[config.mk]
export PLATFORM = asap7
export DESIGN_NAME = sht30_meas_sched
export DESIGN_NICKNAME = d
export VERILOG_FILES = /design/src/rtl/sht30_pkg.sv /design/src/rtl/sht30_crc8.sv /design/src/rtl/sht30_meas_sched.sv
export SDC_FILE = /design/constraint.sdc
export NUM_CORES = 1
export LEC_CHECK = 0
export BUFFER_PORTS_ARGS = -buffer_cell BUFx2_ASAP7_75t_R
export CORE_UTILIZATION = 55
export CORNER = TC
export DETAILED_ROUTE_END_ITERATION = 8
export PLACE_DENSITY = 0.77
export SLEW_MARGIN = 20
export SYNTH_ARGS = -nofsm -noshare
export SYNTH_HDL_FRONTEND = slang
export SYNTH_SLANG_ARGS = --single-unit
[constraint.sdc]
# times in ps, capacitances in fF
create_clock -name clk -period 605 [get_ports clk]
set_input_delay 90.75 -clock clk [delete_from_list [all_inputs] [get_ports clk]]
set_output_delay 90.75 -clock clk [all_outputs]
set_load 2 [all_outputs]
[src/rtl/sht30_pkg.sv]
`default_nettype none
// +----------------------------------------------------------------------+
// | sht30_pkg: op encodings, sensor command words, CRC constants, states  |
// | Rev 1.0                                                               |
// +----------------------------------------------------------------------+
package sht30_pkg;

  localparam logic [1:0] OP_START = 2'd0;
  localparam logic [1:0] OP_WRITE = 2'd1;
  localparam logic [1:0] OP_READ  = 2'd2;
  localparam logic [1:0] OP_STOP  = 2'd3;

  localparam logic [15:0] CMD_SOFT_RST = 16'h30A2;
  localparam logic [15:0] CMD_MEAS     = 16'h2C06;

  localparam logic [7:0] CRC_POLY = 8'h31;
  localparam logic [7:0] CRC_INIT = 8'hFF;

  typedef enum logic [2:0] {
    ST_RST_SEQ   = 3'd0,
    ST_RST_WAIT  = 3'd1,
    ST_IDLE      = 3'd2,
    ST_MEAS_SEQ  = 3'd3,
    ST_MEAS_WAIT = 3'd4,
    ST_READ_SEQ  = 3'd5,
    ST_CHECK     = 3'd6
  } state_e;

  typedef struct packed {
    logic [1:0] op;
    logic [7:0] data;
    logic       nack;
  } op_t;

  // Op ROM: step 0 is always START, step 1 the address byte, last step STOP.
  function automatic op_t op_rom(input state_e st, input logic [3:0] step, input logic [6:0] addr);
    op_t         o;
    logic [15:0] cmd;
    o   = '{op: OP_STOP, data: 8'h00, nack: 1'b0};
    cmd = (st == ST_RST_SEQ) ? CMD_SOFT_RST : CMD_MEAS;
    if (step == 4'd0) begin
      o.op = OP_START;
    end else if (step == 4'd1) begin
      o.op   = OP_WRITE;
      o.data = {addr, (st == ST_READ_SEQ)};
    end else if (st == ST_READ_SEQ) begin
      if (step <= 4'd7) begin
        o.op   = OP_READ;
        o.nack = (step == 4'd7);
      end
    end else if (step <= 4'd3) begin
      o.op   = OP_WRITE;
      o.data = (step == 4'd2) ? cmd[15:8] : cmd[7:0];
    end
    return o;
  endfunction

  function automatic logic [3:0] last_step(input state_e st);
    return (st == ST_READ_SEQ) ? 4'd8 : 4'd4;
  endfunction

endpackage
`default_nettype wire

[src/rtl/sht30_crc8.sv]
`default_nettype none
// +----------------------------------------------------------------------+
// | sht30_crc8: combinational CRC-8 (0x31, init 0xFF) over two bytes      |
// | Rev 1.0                                                               |
// +----------------------------------------------------------------------+
module sht30_crc8
  import sht30_pkg::*;
(
  input  logic [15:0] data,
  output logic [7:0]  crc
);

  always_comb begin
    crc = CRC_INIT;
    for (int i = 15; i >= 0; i--) begin
      crc = (crc[7] ^ data[i]) ? ({crc[6:0], 1'b0} ^ CRC_POLY) : {crc[6:0], 1'b0};
    end
  end

endmodule
`default_nettype wire

[src/rtl/sht30_meas_sched.sv]
`default_nettype none
// +----------------------------------------------------------------------+
// | sht30_meas_sched: soft reset + periodic/triggered SHT30 measurements  |
// | Rev 1.0                                                               |
// +----------------------------------------------------------------------+
module sht30_meas_sched
  import sht30_pkg::*;
#(
  parameter logic [6:0]  DEV_ADDR     = 7'h44,
  parameter logic [25:0] T_RST_CYC    = 26'd75_000,
  parameter logic [25:0] T_MEAS_CYC   = 26'd750_000,
  parameter logic [25:0] T_PERIOD_CYC = 26'd50_000_000,
  parameter logic [3:0]  MAX_RETRY    = 4'd3
) (
  input  logic        clk,
  input  logic        rst,
  input  logic        auto_en,
  input  logic        trig,
  output logic        cmd_valid,
  input  logic        cmd_ready,
  output logic [1:0]  cmd_op,
  output logic [7:0]  cmd_data,
  output logic        cmd_nack,
  input  logic        rsp_valid,
  input  logic [7:0]  rsp_data,
  input  logic        rsp_nack,
  output logic [15:0] t_code,
  output logic [15:0] h_code,
  output logic        data_valid,
  output logic        crc_err,
  output logic        bus_err,
  output logic        busy
);

  state_e      state_q, state_d;
  logic [3:0]  step_q, step_d;
  logic [25:0] wait_q, wait_d;
  logic [25:0] per_q, per_d;
  logic [3:0]  retry_q, retry_d;
  logic        pending_q, pending_d;
  logic        abort_q, abort_d;
  logic        waiting_q, waiting_d;
  logic [47:0] rd_q, rd_d;
  logic        cmd_valid_q, cmd_valid_d;
  op_t         cmd_q, cmd_d;
  logic [15:0] t_code_q, t_code_d;
  logic [15:0] h_code_q, h_code_d;
  logic        data_valid_q, data_valid_d;
  logic        crc_err_q, crc_err_d;
  logic        bus_err_q, bus_err_d;
  logic        busy_q, busy_d;
  logic        fail;
  logic [4:0]  retry_inc;
  logic [7:0]  crc_t, crc_h;

  sht30_crc8 u_crc_t (.data(rd_q[47:32]), .crc(crc_t));
  sht30_crc8 u_crc_h (.data(rd_q[23:8]),  .crc(crc_h));

  always_comb begin
    state_d      = state_q;
    step_d       = step_q;
    wait_d       = wait_q;
    per_d        = per_q;
    retry_d      = retry_q;
    pending_d    = pending_q;
    abort_d      = abort_q;
    waiting_d    = waiting_q;
    rd_d         = rd_q;
    cmd_valid_d  = cmd_valid_q;
    cmd_d        = cmd_q;
    t_code_d     = t_code_q;
    h_code_d     = h_code_q;
    data_valid_d = 1'b0;
    crc_err_d    = 1'b0;
    bus_err_d    = bus_err_q;
    fail         = 1'b0;
    retry_inc    = {1'b0, retry_q} + 5'd1;

    if (!auto_en)            per_d = T_PERIOD_CYC - 26'd1;
    else if (per_q != '0)    per_d = per_q - 26'd1;
    if (trig && state_q != ST_IDLE) pending_d = 1'b1;

    case (state_q)
      ST_IDLE: begin
        if (trig || pending_q || (auto_en && per_q == '0)) begin
          state_d   = ST_MEAS_SEQ;
          pending_d = 1'b0;
          per_d     = T_PERIOD_CYC - 26'd1;
        end
      end
      ST_RST_WAIT: begin
        if (wait_q == '0) state_d = ST_IDLE;
        else              wait_d  = wait_q - 26'd1;
      end
      ST_MEAS_WAIT: begin
        if (wait_q == '0) state_d = ST_READ_SEQ;
        else              wait_d  = wait_q - 26'd1;
      end
      ST_CHECK: begin
        if (crc_t == rd_q[31:24] && crc_h == rd_q[7:0]) begin
          t_code_d     = rd_q[47:32];
          h_code_d     = rd_q[23:8];
          data_valid_d = 1'b1;
          retry_d      = '0;
          state_d      = ST_IDLE;
        end else begin
          crc_err_d = 1'b1;
          fail      = 1'b1;
        end
      end
      default: begin
        // Sequence states: issue -> accepted -> response, one op at a time.
        if (!cmd_valid_q && !waiting_q) begin
          cmd_valid_d = 1'b1;
          cmd_d       = op_rom(state_q, step_q, DEV_ADDR);
        end else if (cmd_valid_q && cmd_ready) begin
          cmd_valid_d = 1'b0;
          waiting_d   = 1'b1;
        end else if (waiting_q && rsp_valid) begin
          waiting_d = 1'b0;
          if (cmd_q.op == OP_READ) rd_d = {rd_q[39:0], rsp_data};
          if (cmd_q.op == OP_STOP) begin
            if (abort_q) begin
              fail = 1'b1;
            end else if (state_q == ST_RST_SEQ) begin
              state_d = ST_RST_WAIT;
              wait_d  = T_RST_CYC;
            end else if (state_q == ST_MEAS_SEQ) begin
              state_d = ST_MEAS_WAIT;
              wait_d  = T_MEAS_CYC;
            end else begin
              state_d = ST_CHECK;
            end
          end else if (cmd_q.op == OP_WRITE && rsp_nack) begin
            abort_d = 1'b1;
            step_d  = last_step(state_q);
          end else begin
            step_d = step_q + 4'd1;
          end
        end
      end
    endcase

    if (fail) begin
      if (retry_inc > {1'b0, MAX_RETRY}) begin
        bus_err_d = 1'b1;
        retry_d   = '0;
        state_d   = ST_RST_SEQ;
      end else begin
        retry_d = retry_inc[3:0];
        state_d = (state_q == ST_RST_SEQ) ? ST_RST_SEQ : ST_MEAS_SEQ;
      end
      step_d  = '0;
      abort_d = 1'b0;
    end
    if (state_d != state_q) begin
      step_d  = '0;
      abort_d = 1'b0;
    end
    busy_d = (state_d != ST_IDLE);
  end

  always_ff @(posedge clk) begin
    if (rst) begin
      state_q      <= ST_RST_SEQ;
      step_q       <= '0;
      wait_q       <= '0;
      per_q        <= T_PERIOD_CYC - 26'd1;
      retry_q      <= '0;
      pending_q    <= 1'b0;
      abort_q      <= 1'b0;
      waiting_q    <= 1'b0;
      rd_q         <= '0;
      cmd_valid_q  <= 1'b0;
      cmd_q        <= '0;
      t_code_q     <= '0;
      h_code_q     <= '0;
      data_valid_q <= 1'b0;
      crc_err_q    <= 1'b0;
      bus_err_q    <= 1'b0;
      busy_q       <= 1'b0;
    end else begin
      state_q      <= state_d;
      step_q       <= step_d;
      wait_q       <= wait_d;
      per_q        <= per_d;
      retry_q      <= retry_d;
      pending_q    <= pending_d;
      abort_q      <= abort_d;
      waiting_q    <= waiting_d;
      rd_q         <= rd_d;
      cmd_valid_q  <= cmd_valid_d;
      cmd_q        <= cmd_d;
      t_code_q     <= t_code_d;
      h_code_q     <= h_code_d;
      data_valid_q <= data_valid_d;
      crc_err_q    <= crc_err_d;
      bus_err_q    <= bus_err_d;
      busy_q       <= busy_d;
    end
  end

  assign cmd_valid  = cmd_valid_q;
  assign cmd_op     = cmd_q.op;
  assign cmd_data   = cmd_q.data;
  assign cmd_nack   = cmd_q.nack;
  assign t_code     = t_code_q;
  assign h_code     = h_code_q;
  assign data_valid = data_valid_q;
  assign crc_err    = crc_err_q;
  assign bus_err    = bus_err_q;
  assign busy       = busy_q;

endmodule
`default_nettype wire

==> load_flow_metrics.sql, run 1 <==
INSERT INTO impl_metrics (metric_group, metric, value, unit) VALUES
('synth', 'simple_gate_share_of_the_synthesized_area', '22.28', '%'),
('sta', 'worstMarginPinSlew', '196.2', 'ps'),
('clocking', 'clk_transition_reported_paths', '18', 'ps'),
('setup_path', 'critical_path.endpoint_type', 'register', ''),
('routing', 'detailedRoute.firstIterationViolations', '189', ''),
('sta', 'final_period_minus_worst_setup_slack', '517.5', 'ps'),
('routing', 'drtAntennaViolNets', '0', ''),
('layout', 'postLayoutCellArea', '135.7', 'um^2'),
('worst_hold_path', 'hold_path_class', 'input port to register', ''),
('synth', 'synth_fa_ha_area_share', '0.1044', '%'),
('routing', 'drt_wl_total', '2141', 'um'),
('routing', 'drc', '0', ''),
('routing', 'via_per_inst', '7.355', ''),
('setup_path', 'critPathLaunchType', 'register', ''),
('placed_design', 'place.port_buffers', '61', ''),
('synth', 'synthesis.instances', '944', ''),
('clocking', 'cts_post_setup_buffers_inserted', '0', ''),
('outcome', 'run_status', 'finished clean', ''),
('sta', 'report.final.slew_viol_count', '0', ''),
('floorplan', 'placeableCoreArea', '223.7', 'um^2'),
('sta', 'final-hold-violation-count', '0', ''),
('layout', 'syn2layout_area_growth', '7.921', '%'),
('floorplan', 'io-pin-count', '63', ''),
('synth', 'synth_compound_gate_area_share', '19.25', '%'),
('floorplan', 'floorplan.die.height', '17.12', 'um'),
('synth', 'ys_ff_latch', '159', ''),
('pwr', 'cellLeakagePower', '142.5', 'nW'),
('clocking', 'cts_made_buffers', '17', ''),
('pwr', 'power_per_cell_area', '4775', 'nW/um^2'),
('clocking', 'clock_path_buffers', '2', ''),
('floorplan', 'floorplan.rows', '55', ''),
('layout', 'fillers', '1124', ''),
('worst_hold_path', 'holdPathStages', '3', ''),
('sta', 'setup_viol', '0', ''),
('clocking', 'cts_max_level', '4', ''),
('sta', 'period_share', '85.53', '%'),
('synth', 'async_reset_ff_share', '0', '%'),
('synth', 'mappedNetlistNets', '959', ''),
('synth', 'synth_seq_area_share', '36.88', '%'),
('sta', 'clock-skew-final', '8.379', 'ps'),
('setup_path', 'r2r_cells', '12', ''),
('synth', 'netlist_area', '125.7', 'um^2'),
('routing', 'routedWlPerCell', '1.941', 'um'),
('floorplan', 'floorplan.initialDensity', '56.19', '%'),
('sta', 'grt_setup_unrepaired', 'false', ''),
('layout', 'finalNetCount', '995', ''),
('setup_path', 'timing.critical_path.arrival', '596', 'ps'),
('floorplan', 'dieWidth', '17.12', 'um'),
('placed_design', 'placement.cell_area', '129.6', 'um^2'),
('synth', 'netlist-cell-type-count', '40', ''),
('clocking', 'cts_tree', 'built', ''),
('synth', 'synth_xor_area_share', '14.10', '%'),
('layout', 'drive_gt1_share', '36.86', '%'),
('synth', 'main_combinational_cell_family_by_area_after_synthesis', 'simple AND/OR/NAND/NOR gates', ''),
('clocking', 'cts_num_sinks', '159', ''),
('layout', 'antenna-diode-count', '0', ''),
('setup_path', 'critPathKind', 'register to register', ''),
('grt', 'globalRoute.totalOverflow', '0', ''),
('routing', 'dr.pass1.iters', '4', ''),
('sta', 'setup_total_negative_slack', '0', 'ps'),
('run', 'timing.max_cap.violations', '0', ''),
('clocking', 'holdBufCountCts', '0', ''),
('synth', 'synth_flop_cell', 'DFFHQNx1_ASAP7_75t_R', ''),
('synth', 'syn_area_per_cell', '0.1332', 'um^2'),
('grt', 'track_usage', '8.775', '%'),
('grt', 'grt_pass1_vias', '7347', ''),
('routing', 'detailroute.via_count', '8113', ''),
('setup_path', 'worstPathMaxFanout', '34', ''),
('sta', 'timing.max_slew.rel_slack', '38.68', '%'),
('floorplan', 'fp.dieArea', '293.0', 'um^2'),
('pwr', 'worst_ir_drop_vdd', '0.002450', 'V'),
('grt', 'grt_first_pass_wirelength', '3470', 'um'),
('placed_design', 'detailedPlacementHpwl', '1528', 'um'),
('sta', 'max_freq', '1932', 'MHz'),
('setup_path', 'critPathRequiredTime', '684', 'ps'),
('clocking', 'clk-insertion-delay-late', '87', 'ps'),
('grt', 'grt_start_max_net_pins', '64', ''),
('synth', 'synth-warning-count', '1', ''),
('clocking', 'ctsRootBufferMaster', 'BUFx4_ASAP7_75t_R', ''),
('clocking', 'cts-resized-gates', '0', ''),
('placed_design', 'gp_congestion', '0.5708', '');
==> stage by stage <==
stage	power, mW	instances	setup WS, ps	hold slack [ps]	utilization (%)
floorplan	0.3780	944	135.4	52.87	-
global placement	0.3840	1071	100.4	55.29	57.91
detailed placement	0.3843	1071	97.37	54.75	57.91
CTS	0.6509	1103	89.45	32.33	60.64
global route	0.6626	1103	70.70	31.69	60.64
finish	0.6478	1103	87.52	34.72	60.64
==> kinds of logic after synthesis <==
| kind of cell | Yosys count |
|---|---|
| AND/OR/NAND/NOR | 301 |
| AO/OA/AOI/OAI | 218 |
| flip-flops | 159 |
| buffers and inverters | 155 |
| XOR/XNOR | 109 |
| adder cells (fa/ha/maj) | 1 |
| other | 1 |
==> power by group <==
part / switching (mW) / total (mW) / internal [mW]
Clock: 0.137 / 0.274 / 0.137
Combinational: 0.0288 / 0.0547 / 0.0259
Sequential: 0.00372 / 0.319 / 0.315
==> cells in the mapped netlist, types with 8 or more instances <==
library cell	n	area share [%]
XOR2x2_ASAP7_75t_R	26	3.3
DFFHQNx1_ASAP7_75t_R	159	37
AND5x1_ASAP7_75t_R	8	0.74
NAND2x1_ASAP7_75t_R	118	8.2
BUFx2_ASAP7_75t_R	43	2.5
XNOR2x1_ASAP7_75t_R	15	2.1
OA211x2_ASAP7_75t_R	101	9.4
AND3x1_ASAP7_75t_R	43	3.0
AO21x1_ASAP7_75t_R	44	3.1
OA21x2_ASAP7_75t_R	34	2.8
OR2x2_ASAP7_75t_R	12	0.84
OR3x1_ASAP7_75t_R	27	1.9
AND4x1_ASAP7_75t_R	21	1.7
AND2x2_ASAP7_75t_R	15	1.0
XNOR2x2_ASAP7_75t_R	66	8.4
AOI21x1_ASAP7_75t_R	21	1.9
INVx1_ASAP7_75t_R	102	3.5
NOR2x1_ASAP7_75t_R	36	2.5
==> layer usage <==
layer / up-vias / share of wire (%) / routed length (um) / global-route usage, %
M4: 48 / 6.4 / 137 / 2.190
M1: 3244 / - / - / -
M2: 4472 / 42 / 889 / 20.76
M3: 349 / 50 / 1077 / 17.91
M5: 0 / 1.7 / 37 / 1.791
M7: - / 0 / 0 / 0
M6: 0 / 0 / 0 / 0
==> registers in the layout, indices dropped and copies added (netlist names), 3 cells and up <==
signal,flops
t_code,16
h_code,16
state_q,3
wait_q,26
cmd_data,7
rd_q,48
per_q,26
step_q,4
==> area by class of cell <==
type,count,area [um^2],area share [%]
inverter,102,4.476,3.299
clock inverter,14,2.522,1.859
clock buffer,18,3.572,2.633
tie,1,0.04374,0.03224
multi-input combinational,629,70.07,51.65
tap,110,3.208,2.364
sequential,159,46.36,34.18
timing repair buffer,70,5.409,3.987
==> path summary, 6_finish.rpt <==
path	startpoint	endpoint	slack (ps)
worst max-delay path	rd_q[22]	t_code[13]	88
worst max register to register	rd_q[22]	t_code[13]	88
worst min-delay path	rsp_valid	waiting_q	35
worst min register to register	per_q[25]	per_q[25]	56
==> critical path, cell delays in order, from the launching register on <==
cell,delay [ps]
DFFHQNx1_ASAP7_75t_R,74
XNOR2x1_ASAP7_75t_R,36
XOR2x2_ASAP7_75t_R,51
XNOR2x1_ASAP7_75t_R,35
XNOR2x1_ASAP7_75t_R,39
OR3x1_ASAP7_75t_R,25
OA211x2_ASAP7_75t_R,26
AND5x1_ASAP7_75t_R,41
AND4x1_ASAP7_75t_R,34
AND2x4_ASAP7_75t_R,53
BUFx6f_ASAP7_75t_R,40
NAND2x1_ASAP7_75t_R,10
OA211x2_ASAP7_75t_R,35
==> placed cells by master (no fill, tap or decap), drive strengths merged, types with 21 or more instances in the layout <==
cell / n
DFFHQN: 159
AO21: 44
AOI21: 21
OA21: 34
XNOR2: 81
NOR2: 37
XOR2: 28
AND4: 22
INV: 111
OR3: 27
BUF: 88
AND3: 44
OA211: 101
NAND2: 118
No activity file was read; power rests on OpenSTA's default activity.
==> inputs of run 2 (changes only) <==
Settings changed: CORE_ASPECT_RATIO from default to 0.5, CORE_UTILIZATION 55 to 60, PLACE_DENSITY 0.77 to 0.83, SLEW_MARGIN 20 to 10.
==> run 2 against run 1 <==
Core utilization increased by 4.9 points. Fmax decreased by 1.0%. Clock-buffer cell count increased by 5. Register-to-register slack got worse by 5 ps. Cell count decreased by 3.7%. Highest routed layer unchanged. Global-route usage increased by 0.90 points. First-iteration DRC count increased by 26%. Non-clock buffer count decreased by 2. Critical path depth unchanged.
==> load_flow_metrics.sql, run 2 (synthesis results as in run 1) <==
INSERT INTO impl_metrics (metric_group, metric, value, unit) VALUES
('sta', 'setup_viol', '0', ''),
('floorplan', 'fp.dieArea', '274.9', 'um^2'),
('sta', 'setup_total_negative_slack', '0', 'ps'),
('sta', 'postLayoutSetupSlackWorst', '82.26', 'ps'),
('grt', 'globalRoute.totalOverflow', '0', ''),
('setup_path', 'critPathLaunchType', 'register', ''),
('floorplan', 'floorplan.rows', '37', ''),
('floorplan', 'floorplan.initialDensity', '61.65', '%'),
('routing', 'drc', '0', ''),
('layout', 'antenna-diode-count', '0', ''),
('sta', 'final-hold-violation-count', '0', ''),
('sta', 'final_period_minus_worst_setup_slack', '522.7', 'ps'),
('layout', 'reg.largest.list', 'rd_q x48, per_q x26, wait_q x26', ''),
('pwr', 'power_per_cell_area', '4964', 'nW/um^2'),
('setup_path', 'r2r_cells', '12', ''),
('grt', 'track_usage', '9.670', '%'),
('setup_path', 'worst_path_most_repeated_cell', 'XNOR2x1_ASAP7_75t_R', ''),
('routing', 'via_per_inst', '7.691', ''),
('routing', 'dr.pass1.iters', '4', ''),
('routing', 'm3WireLength', '1011', 'um'),
('layout', 'layout.cells.most_common', 'DFFHQNx1_ASAP7_75t_R', ''),
('setup_path', 'cp_top_family', 'XOR/XNOR gates', ''),
('placed_design', 'place.port_buffers', '61', ''),
('grt', 'grt_start_max_net_pins', '67', ''),
('sta', 'clock-skew-final', '6.014', 'ps'),
('layout', 'syn2layout_area_growth', '6.356', '%'),
('sta', 'period_share', '86.40', '%'),
('clocking', 'cts_post_setup_buffers_inserted', '0', ''),
('layout', 'top_register', 'rd_q', ''),
('grt', 'grt_first_pass_wirelength', '3495', 'um'),
('setup_path', 'timing.critical_path.cells', 'XNOR2x1 -> XOR2x2 -> XNOR2x1 -> XNOR2x1 -> OR3x1 -> OA211x2 -> AND5x1 -> AND4x1 -> AND2x4 -> BUFx6f -> NAND2x1 -> OA211x2', ''),
('setup_path', 'critical_path.endpoint_type', 'register', ''),
('setup_path', 'critical-path-max-stage-delay', '75', 'ps'),
('setup_path', 'slowest_stage', 'DFFHQNx1_ASAP7_75t_R', ''),
('clocking', 'cts_tree', 'built', ''),
('clocking', 'clock_path_buffers', '2', ''),
('clocking', 'clk-insertion-delay-late', '87', 'ps'),
('clocking', 'cts_num_sinks', '159', ''),
('setup_path', 'timing.critical_path.arrival', '602', 'ps'),
('routing', 'drt_wl_total', '2140', 'um'),
('sta', 'grt_setup_unrepaired', 'false', ''),
('routing', 'routedWlPerCell', '2.015', 'um'),
('floorplan', 'placeableCoreArea', '203.9', 'um^2'),
('clocking', 'cts_made_buffers', '17', ''),
('layout', 'largest_register_ffs', '48', ''),
('routing', 'routedLengthm2', '886', 'um'),
('floorplan', 'dieWidth', '22.47', 'um'),
('routing', 'detailedRoute.firstIterationViolations', '239', ''),
('setup_path', 'worstPathMaxFanout', '33', ''),
('layout', 'drive_gt1_share', '36.54', '%'),
('worst_hold_path', 'hold_path_class', 'input port to register', ''),
('sta', 'worstMarginPinSlew', '181.0', 'ps'),
('sta', 'max_freq', '1913', 'MHz'),
('clocking', 'cts-resized-gates', '0', ''),
('setup_path', 'critical_path_cell_count', '12', ''),
('layout', 'finalNetCount', '993', ''),
('placed_design', 'placement.setup.worst_slack', '91.63', 'ps'),
('floorplan', 'floorplan.die.height', '12.24', 'um'),
('placed_design', 'detailedPlacementHpwl', '1513', 'um'),
('routing', 'drtAntennaViolNets', '0', ''),
('grt', 'grt_pass1_vias', '7389', ''),
('placed_design', 'gp_congestion', '0.5523', ''),
('sta', 'timing.max_slew.rel_slack', '43.44', '%'),
('setup_path', 'cp-endpoint', 't_code[4]', ''),
('setup_path', 'crit_buf_inv', '1', ''),
('routing', 'detailroute.via_count', '8168', ''),
('clocking', 'cts_max_level', '4', ''),
('clocking', 'ctsRootBufferMaster', 'BUFx4_ASAP7_75t_R', ''),
('setup_path', 'critPathKind', 'register to register', ''),
('clocking', 'clk_transition_reported_paths', '16', 'ps'),
('sta', 'report.final.slew_viol_count', '0', ''),
('routing', 'route.m4.wl', '179', 'um'),
('pwr', 'cellLeakagePower', '142.9', 'nW'),
('pwr', 'worst_ir_drop_vdd', '0.002343', 'V'),
('outcome', 'run_status', 'finished clean', ''),
('layout', 'layout.cells.most_common_list', '159 x DFFHQNx1_ASAP7_75t_R, 118 x NAND2x1_ASAP7_75t_R, 101 x INVx1_ASAP7_75t_R, 101 x OA211x2_ASAP7_75t_R, 66 x XNOR2x2_ASAP7_75t_R', ''),
('floorplan', 'io-pin-count', '63', ''),
('clocking', 'holdBufCountCts', '0', ''),
('setup_path', 'worstReg2RegEnd', 't_code[4]', ''),
('setup_path', 'regToRegSetupSlack', '82', 'ps'),
('setup_path', 'critPathRequiredTime', '684', 'ps'),
('setup_path', 'rr_startpoint', 'rd_q[22]', ''),
('run', 'timing.max_cap.violations', '0', ''),
('setup_path', 'worst_setup_path_startpoint', 'rd_q[22]', '');
## run 2: cell count changes in the layout (fill, tap and decap cells not counted)
cell	change
BUFx4f_ASAP7_75t_R	+2
CKINVDCx6p67_ASAP7_75t_R	-1
BUFx24_ASAP7_75t_R	+2
CKINVDCx5p33_ASAP7_75t_R	-4
INVx8_ASAP7_75t_R	-1
INVx5_ASAP7_75t_R	-2
BUFx2_ASAP7_75t_R	+1
BUFx3_ASAP7_75t_R	-3
BUFx6f_ASAP7_75t_R	+1
## run 2: worst reg2reg max path: stages, from the launching register on
cell and delay (ps):
DFFHQNx1_ASAP7_75t_R 75, XNOR2x1_ASAP7_75t_R 37, XOR2x2_ASAP7_75t_R 52, XNOR2x1_ASAP7_75t_R 36, XNOR2x1_ASAP7_75t_R 40, OR3x1_ASAP7_75t_R 26, OA211x2_ASAP7_75t_R 26, AND5x1_ASAP7_75t_R 41
AND4x1_ASAP7_75t_R 35, AND2x4_ASAP7_75t_R 51, BUFx6f_ASAP7_75t_R 48, NAND2x1_ASAP7_75t_R 12, OA211x2_ASAP7_75t_R 36
## run 2: stage by stage
| stage | util (%) | hold WS (ps) | instance area, um^2 | cells | total power [mW] |
|---|---|---|---|---|---|
| CTS | 65.57 | 30.55 | 133.7 | 1062 | 0.6656 |
| global route | 65.57 | 26.83 | 133.7 | 1062 | 0.6788 |
| global placement | 62.97 | 54.08 | 128.4 | 1033 | 0.3836 |
| floorplan | - | 52.87 | 125.7 | 944 | 0.3780 |
| detailed placement | 62.97 | 55.05 | 128.4 | 1033 | 0.3843 |
| finish | 65.57 | 33.45 | 133.7 | 1062 | 0.6637 |
## run 2: worst min-delay path by stage
stage | from | depth (start not counted) | to
6_report | rsp_valid | 3 | waiting_q
5_1_grt | rsp_valid | 3 | waiting_q
4_1_cts | rsp_valid | 3 | waiting_q
3_5_place_dp | per_q[25] | 1 | per_q[25]
3_3_place_gp | per_q[25] | 1 | per_q[25]
2_1_floorplan | per_q[25] | 1 | per_q[25]
## run 2: area by class of cell
| cell class | count | area, um^2 |
|---|---|---|
| multi-input combinational | 629 | 70.07 |
| clock buffer | 23 | 4.753 |
| tie | 1 | 0.04374 |
| tap | 74 | 2.158 |
| inverter | 102 | 4.476 |
| timing repair buffer | 68 | 5.293 |
| sequential | 159 | 46.36 |
| clock inverter | 6 | 0.5395 |
| fill | 971 | 70.22 |
## run 2: report_power, final
group	switching [mW]	leakage, nW	internal [mW]	total [mW]
Combinational	0.0288	100	0.0258	0.0547
Sequential	0.00373	34.7	0.316	0.320
Clock	0.121	7.75	0.168	0.289
Total	0.154	143	0.510	0.664
## run 2: layer usage
layer	vias up	global-route usage (%)	share of wire, %
M3	411	17.98	47
M2	4437	23.46	41
M1	3238	-	-
M6	0	0	0
M4	82	3.086	8.4
M7	-	0	0
M5	0	2.932	2.9
==> inputs of run 3 (changes only) <==
Settings changed: CORE_UTILIZATION 60 to 55, PLACE_DENSITY 0.83 to 0.77.
==> run 3 against run 2 <==
Sequential share of layout area down 1.1 points. Clock power is 55% higher. Final area rose by 3.2%. Routed wire length increased by 1.7%. Core utilization shrank 4.2 points. Clock skew increased by 6.2 ps. Highest routed layer unchanged. Die area increased by 7.9%.
==> load_flow_metrics.sql, run 3 (synthesis results as in run 1) <==
INSERT INTO impl_metrics (metric_group, metric, value, unit) VALUES
('worst_hold_path', 'hold_path_class', 'input port to register', ''),
('layout', 'postLayoutCellArea', '137.9', 'um^2'),
('placed_design', 'placement.cell_area', '128.6', 'um^2'),
('pwr', 'pwr-share-clk', '54.4', '%'),
('routing', 'drc', '0', ''),
('setup_path', 'timing.critical_path.arrival', '578', 'ps'),
('routing', 'drtAntennaViolNets', '0', ''),
('placed_design', 'gp_congestion', '0.5559', ''),
('outcome', 'run_status', 'finished clean', ''),
('placed_design', 'detailedPlacementHpwl', '1540', 'um'),
('setup_path', 'critical_path.endpoint_type', 'register', ''),
('layout', 'drive_gt1_share', '36.86', '%'),
('worst_hold_path', 'endpoint_with_the_worst_hold_slack', 'waiting_q', ''),
('routing', 'via_per_inst', '7.696', ''),
('sta', 'worstMarginPinSlew', '190.1', 'ps'),
('sta', 'grt_setup_unrepaired', 'false', ''),
('setup_path', 'critPathRequiredTime', '673', 'ps'),
('sta', 'final-hold-violation-count', '0', ''),
('pwr', 'power.switching', '0.1814', 'mW'),
('run', 'timing.max_cap.violations', '0', ''),
('clocking', 'clk_transition_reported_paths', '14', 'ps'),
('grt', 'grt_first_pass_wirelength', '3538', 'um'),
('floorplan', 'floorplan.die.height', '12.69', 'um'),
('routing', 'detailedRoute.firstIterationViolations', '220', ''),
('sta', 'postLayoutSetupSlackWorst', '94.48', 'ps'),
('layout', 'layout.cells.most_common', 'DFFHQNx1_ASAP7_75t_R', ''),
('setup_path', 'worstPathMaxFanout', '26', ''),
('worst_hold_path', 'holdPathStages', '3', ''),
('clocking', 'cts-resized-gates', '0', ''),
('layout', 'reg.largest.list', 'rd_q x48, per_q x26, wait_q x26', ''),
('sta', 'clock-skew-final', '12.17', 'ps'),
('pwr', 'power.share.sequential', '39.0', '%'),
('layout', 'antenna-diode-count', '0', ''),
('floorplan', 'floorplan.initialDensity', '55.97', '%'),
('clocking', 'holdBufCountCts', '0', ''),
('placed_design', 'placement.setup.worst_slack', '101.4', 'ps'),
('setup_path', 'regToRegSetupSlack', '94', 'ps'),
('pwr', 'design_power_total', '0.8235', 'mW'),
('sta', 'hold_ws', '40.43', 'ps'),
('pwr', 'power_per_cell_area', '5970', 'nW/um^2'),
('routing', 'dr.pass1.iters', '6', ''),
('sta', 'final_period_minus_worst_setup_slack', '510.5', 'ps'),
('setup_path', 'critPathLaunchType', 'register', ''),
('layout', 'syn2layout_area_growth', '9.719', '%'),
('pwr', 'internal_power_consumption', '0.6419', 'mW'),
('layout', 'largest_register_ffs', '48', ''),
('clocking', 'clock_path_buffers', '2', ''),
('pwr', 'switching_share', '22.03', '%'),
('floorplan', 'placeableCoreArea', '224.6', 'um^2'),
('clocking', 'cts_num_sinks', '159', ''),
('setup_path', 'r2r_cells', '12', ''),
('clocking', 'cts_max_level', '4', ''),
('sta', 'period_share', '84.38', '%'),
('sta', 'setup_viol', '0', ''),
('placed_design', 'place.port_buffers', '61', ''),
('layout', 'finalNetCount', '995', ''),
('layout', 'layout.cells.most_common_list', '159 x DFFHQNx1_ASAP7_75t_R, 118 x NAND2x1_ASAP7_75t_R, 101 x INVx1_ASAP7_75t_R, 101 x OA211x2_ASAP7_75t_R, 66 x XNOR2x2_ASAP7_75t_R', ''),
('floorplan', 'fp.dieArea', '296.7', 'um^2'),
('clocking', 'cts_post_setup_buffers_inserted', '0', ''),
('clocking', 'clk-insertion-delay-late', '84', 'ps'),
('routing', 'drt_wl_total', '2176', 'um'),
('pwr', 'worst_ir_drop_vdd', '0.003507', 'V'),
('floorplan', 'io-pin-count', '63', ''),
('worst_hold_path', 'hold_path.startpoint', 'rsp_valid', ''),
('clocking', 'cts_made_buffers', '17', ''),
('setup_path', 'critPathKind', 'register to register', ''),
('grt', 'grt_pass1_vias', '7559', ''),
('sta', 'max_freq', '1959', 'MHz'),
('pwr', 'pwr-share-comb', '6.6', '%'),
('setup_path', 'rr_startpoint', 'rd_q[22]', ''),
('grt', 'grt_start_max_net_pins', '68', ''),
('layout', 'layout.core_utilization', '61.41', '%'),
('layout', 'finish.cell_count_without_fillers', '1071', ''),
('clocking', 'cts_tree', 'built', ''),
('setup_path', 'worstReg2RegEnd', 't_code[12]', ''),
('sta', 'report.final.slew_viol_count', '0', ''),
('grt', 'globalRoute.totalOverflow', '0', ''),
('routing', 'routedWlPerCell', '2.032', 'um'),
('grt', 'track_usage', '8.934', '%'),
('layout', 'top_register', 'rd_q', ''),
('placed_design', 'place.detailed.instances', '1039', ''),
('pwr', 'cellLeakagePower', '149.1', 'nW'),
('floorplan', 'dieWidth', '23.38', 'um'),
('floorplan', 'floorplan.rows', '39', ''),
('routing', 'detailroute.via_count', '8242', ''),
('sta', 'setup_total_negative_slack', '0', 'ps'),
('clocking', 'ctsRootBufferMaster', 'BUFx8_ASAP7_75t_R', ''),
('sta', 'timing.max_slew.rel_slack', '40.58', '%');
-- run 3: cell count changes in the layout (fill, tap and decap cells not counted), moves of 2 or more --
cell,previous run,this run
BUFx10_ASAP7_75t_R,17,0
BUFx16f_ASAP7_75t_R,0,16
BUFx24_ASAP7_75t_R,2,6
BUFx3_ASAP7_75t_R,3,7
BUFx6f_ASAP7_75t_R,4,2
INVx3_ASAP7_75t_R,3,1
-- run 3: worst max-delay path by stage --
stage                   start          to  slack (ps)  depth (start not counted)
finish               rd_q[22]  t_code[12]          94                         12
global route         rd_q[22]  t_code[15]          80                         12
CTS                  rd_q[22]  t_code[15]          92                         12
detailed placement  wait_q[0]   wait_q[4]         101                         12
global placement     rd_q[22]  h_code[14]         105                         12
floorplan           wait_q[0]   step_q[0]         135                         11
-- run 3: cell type report --
class / instances / area, um^2
timing repair buffer: 70 / 5.351
clock buffer: 25 / 8.165
clock inverter: 7 / 1.181
sequential: 159 / 46.36
fill: 1087 / 86.68
tap: 78 / 2.274
tie: 1 / 0.04374
multi-input combinational: 629 / 70.07
inverter: 102 / 4.476
-- run 3: per-layer routing --
layer | track usage, % | wire length, um
M2 | 20.69 | 891
M3 | 17.64 | 1076
M4 | 2.606 | 150
M5 | 2.686 | 58
M6 | 0 | 0
M7 | 0 | 0
-- run 3: power groups by stage --
stage / Combinational, mW / Sequential (mW) / Clock (mW)
floorplan: 0.0496 / 0.328 / 0
global placement: 0.0539 / 0.330 / 0
detailed placement: 0.0543 / 0.330 / 0
CTS: 0.0545 / 0.321 / 0.451
global route: 0.0569 / 0.320 / 0.461
finish: 0.0546 / 0.321 / 0.448
-- run 3: critical path, stage by stage (launching register included) --
cell and delay, ps:
DFFHQNx1_ASAP7_75t_R 74, XNOR2x1_ASAP7_75t_R 37, XOR2x2_ASAP7_75t_R 51, XNOR2x1_ASAP7_75t_R 35
XNOR2x1_ASAP7_75t_R 39, OR3x1_ASAP7_75t_R 25, OA211x2_ASAP7_75t_R 26, AND5x1_ASAP7_75t_R 41
AND4x1_ASAP7_75t_R 35, AND2x4_ASAP7_75t_R 38, BUFx3_ASAP7_75t_R 42, NAND2x1_ASAP7_75t_R 11
OA211x2_ASAP7_75t_R 36
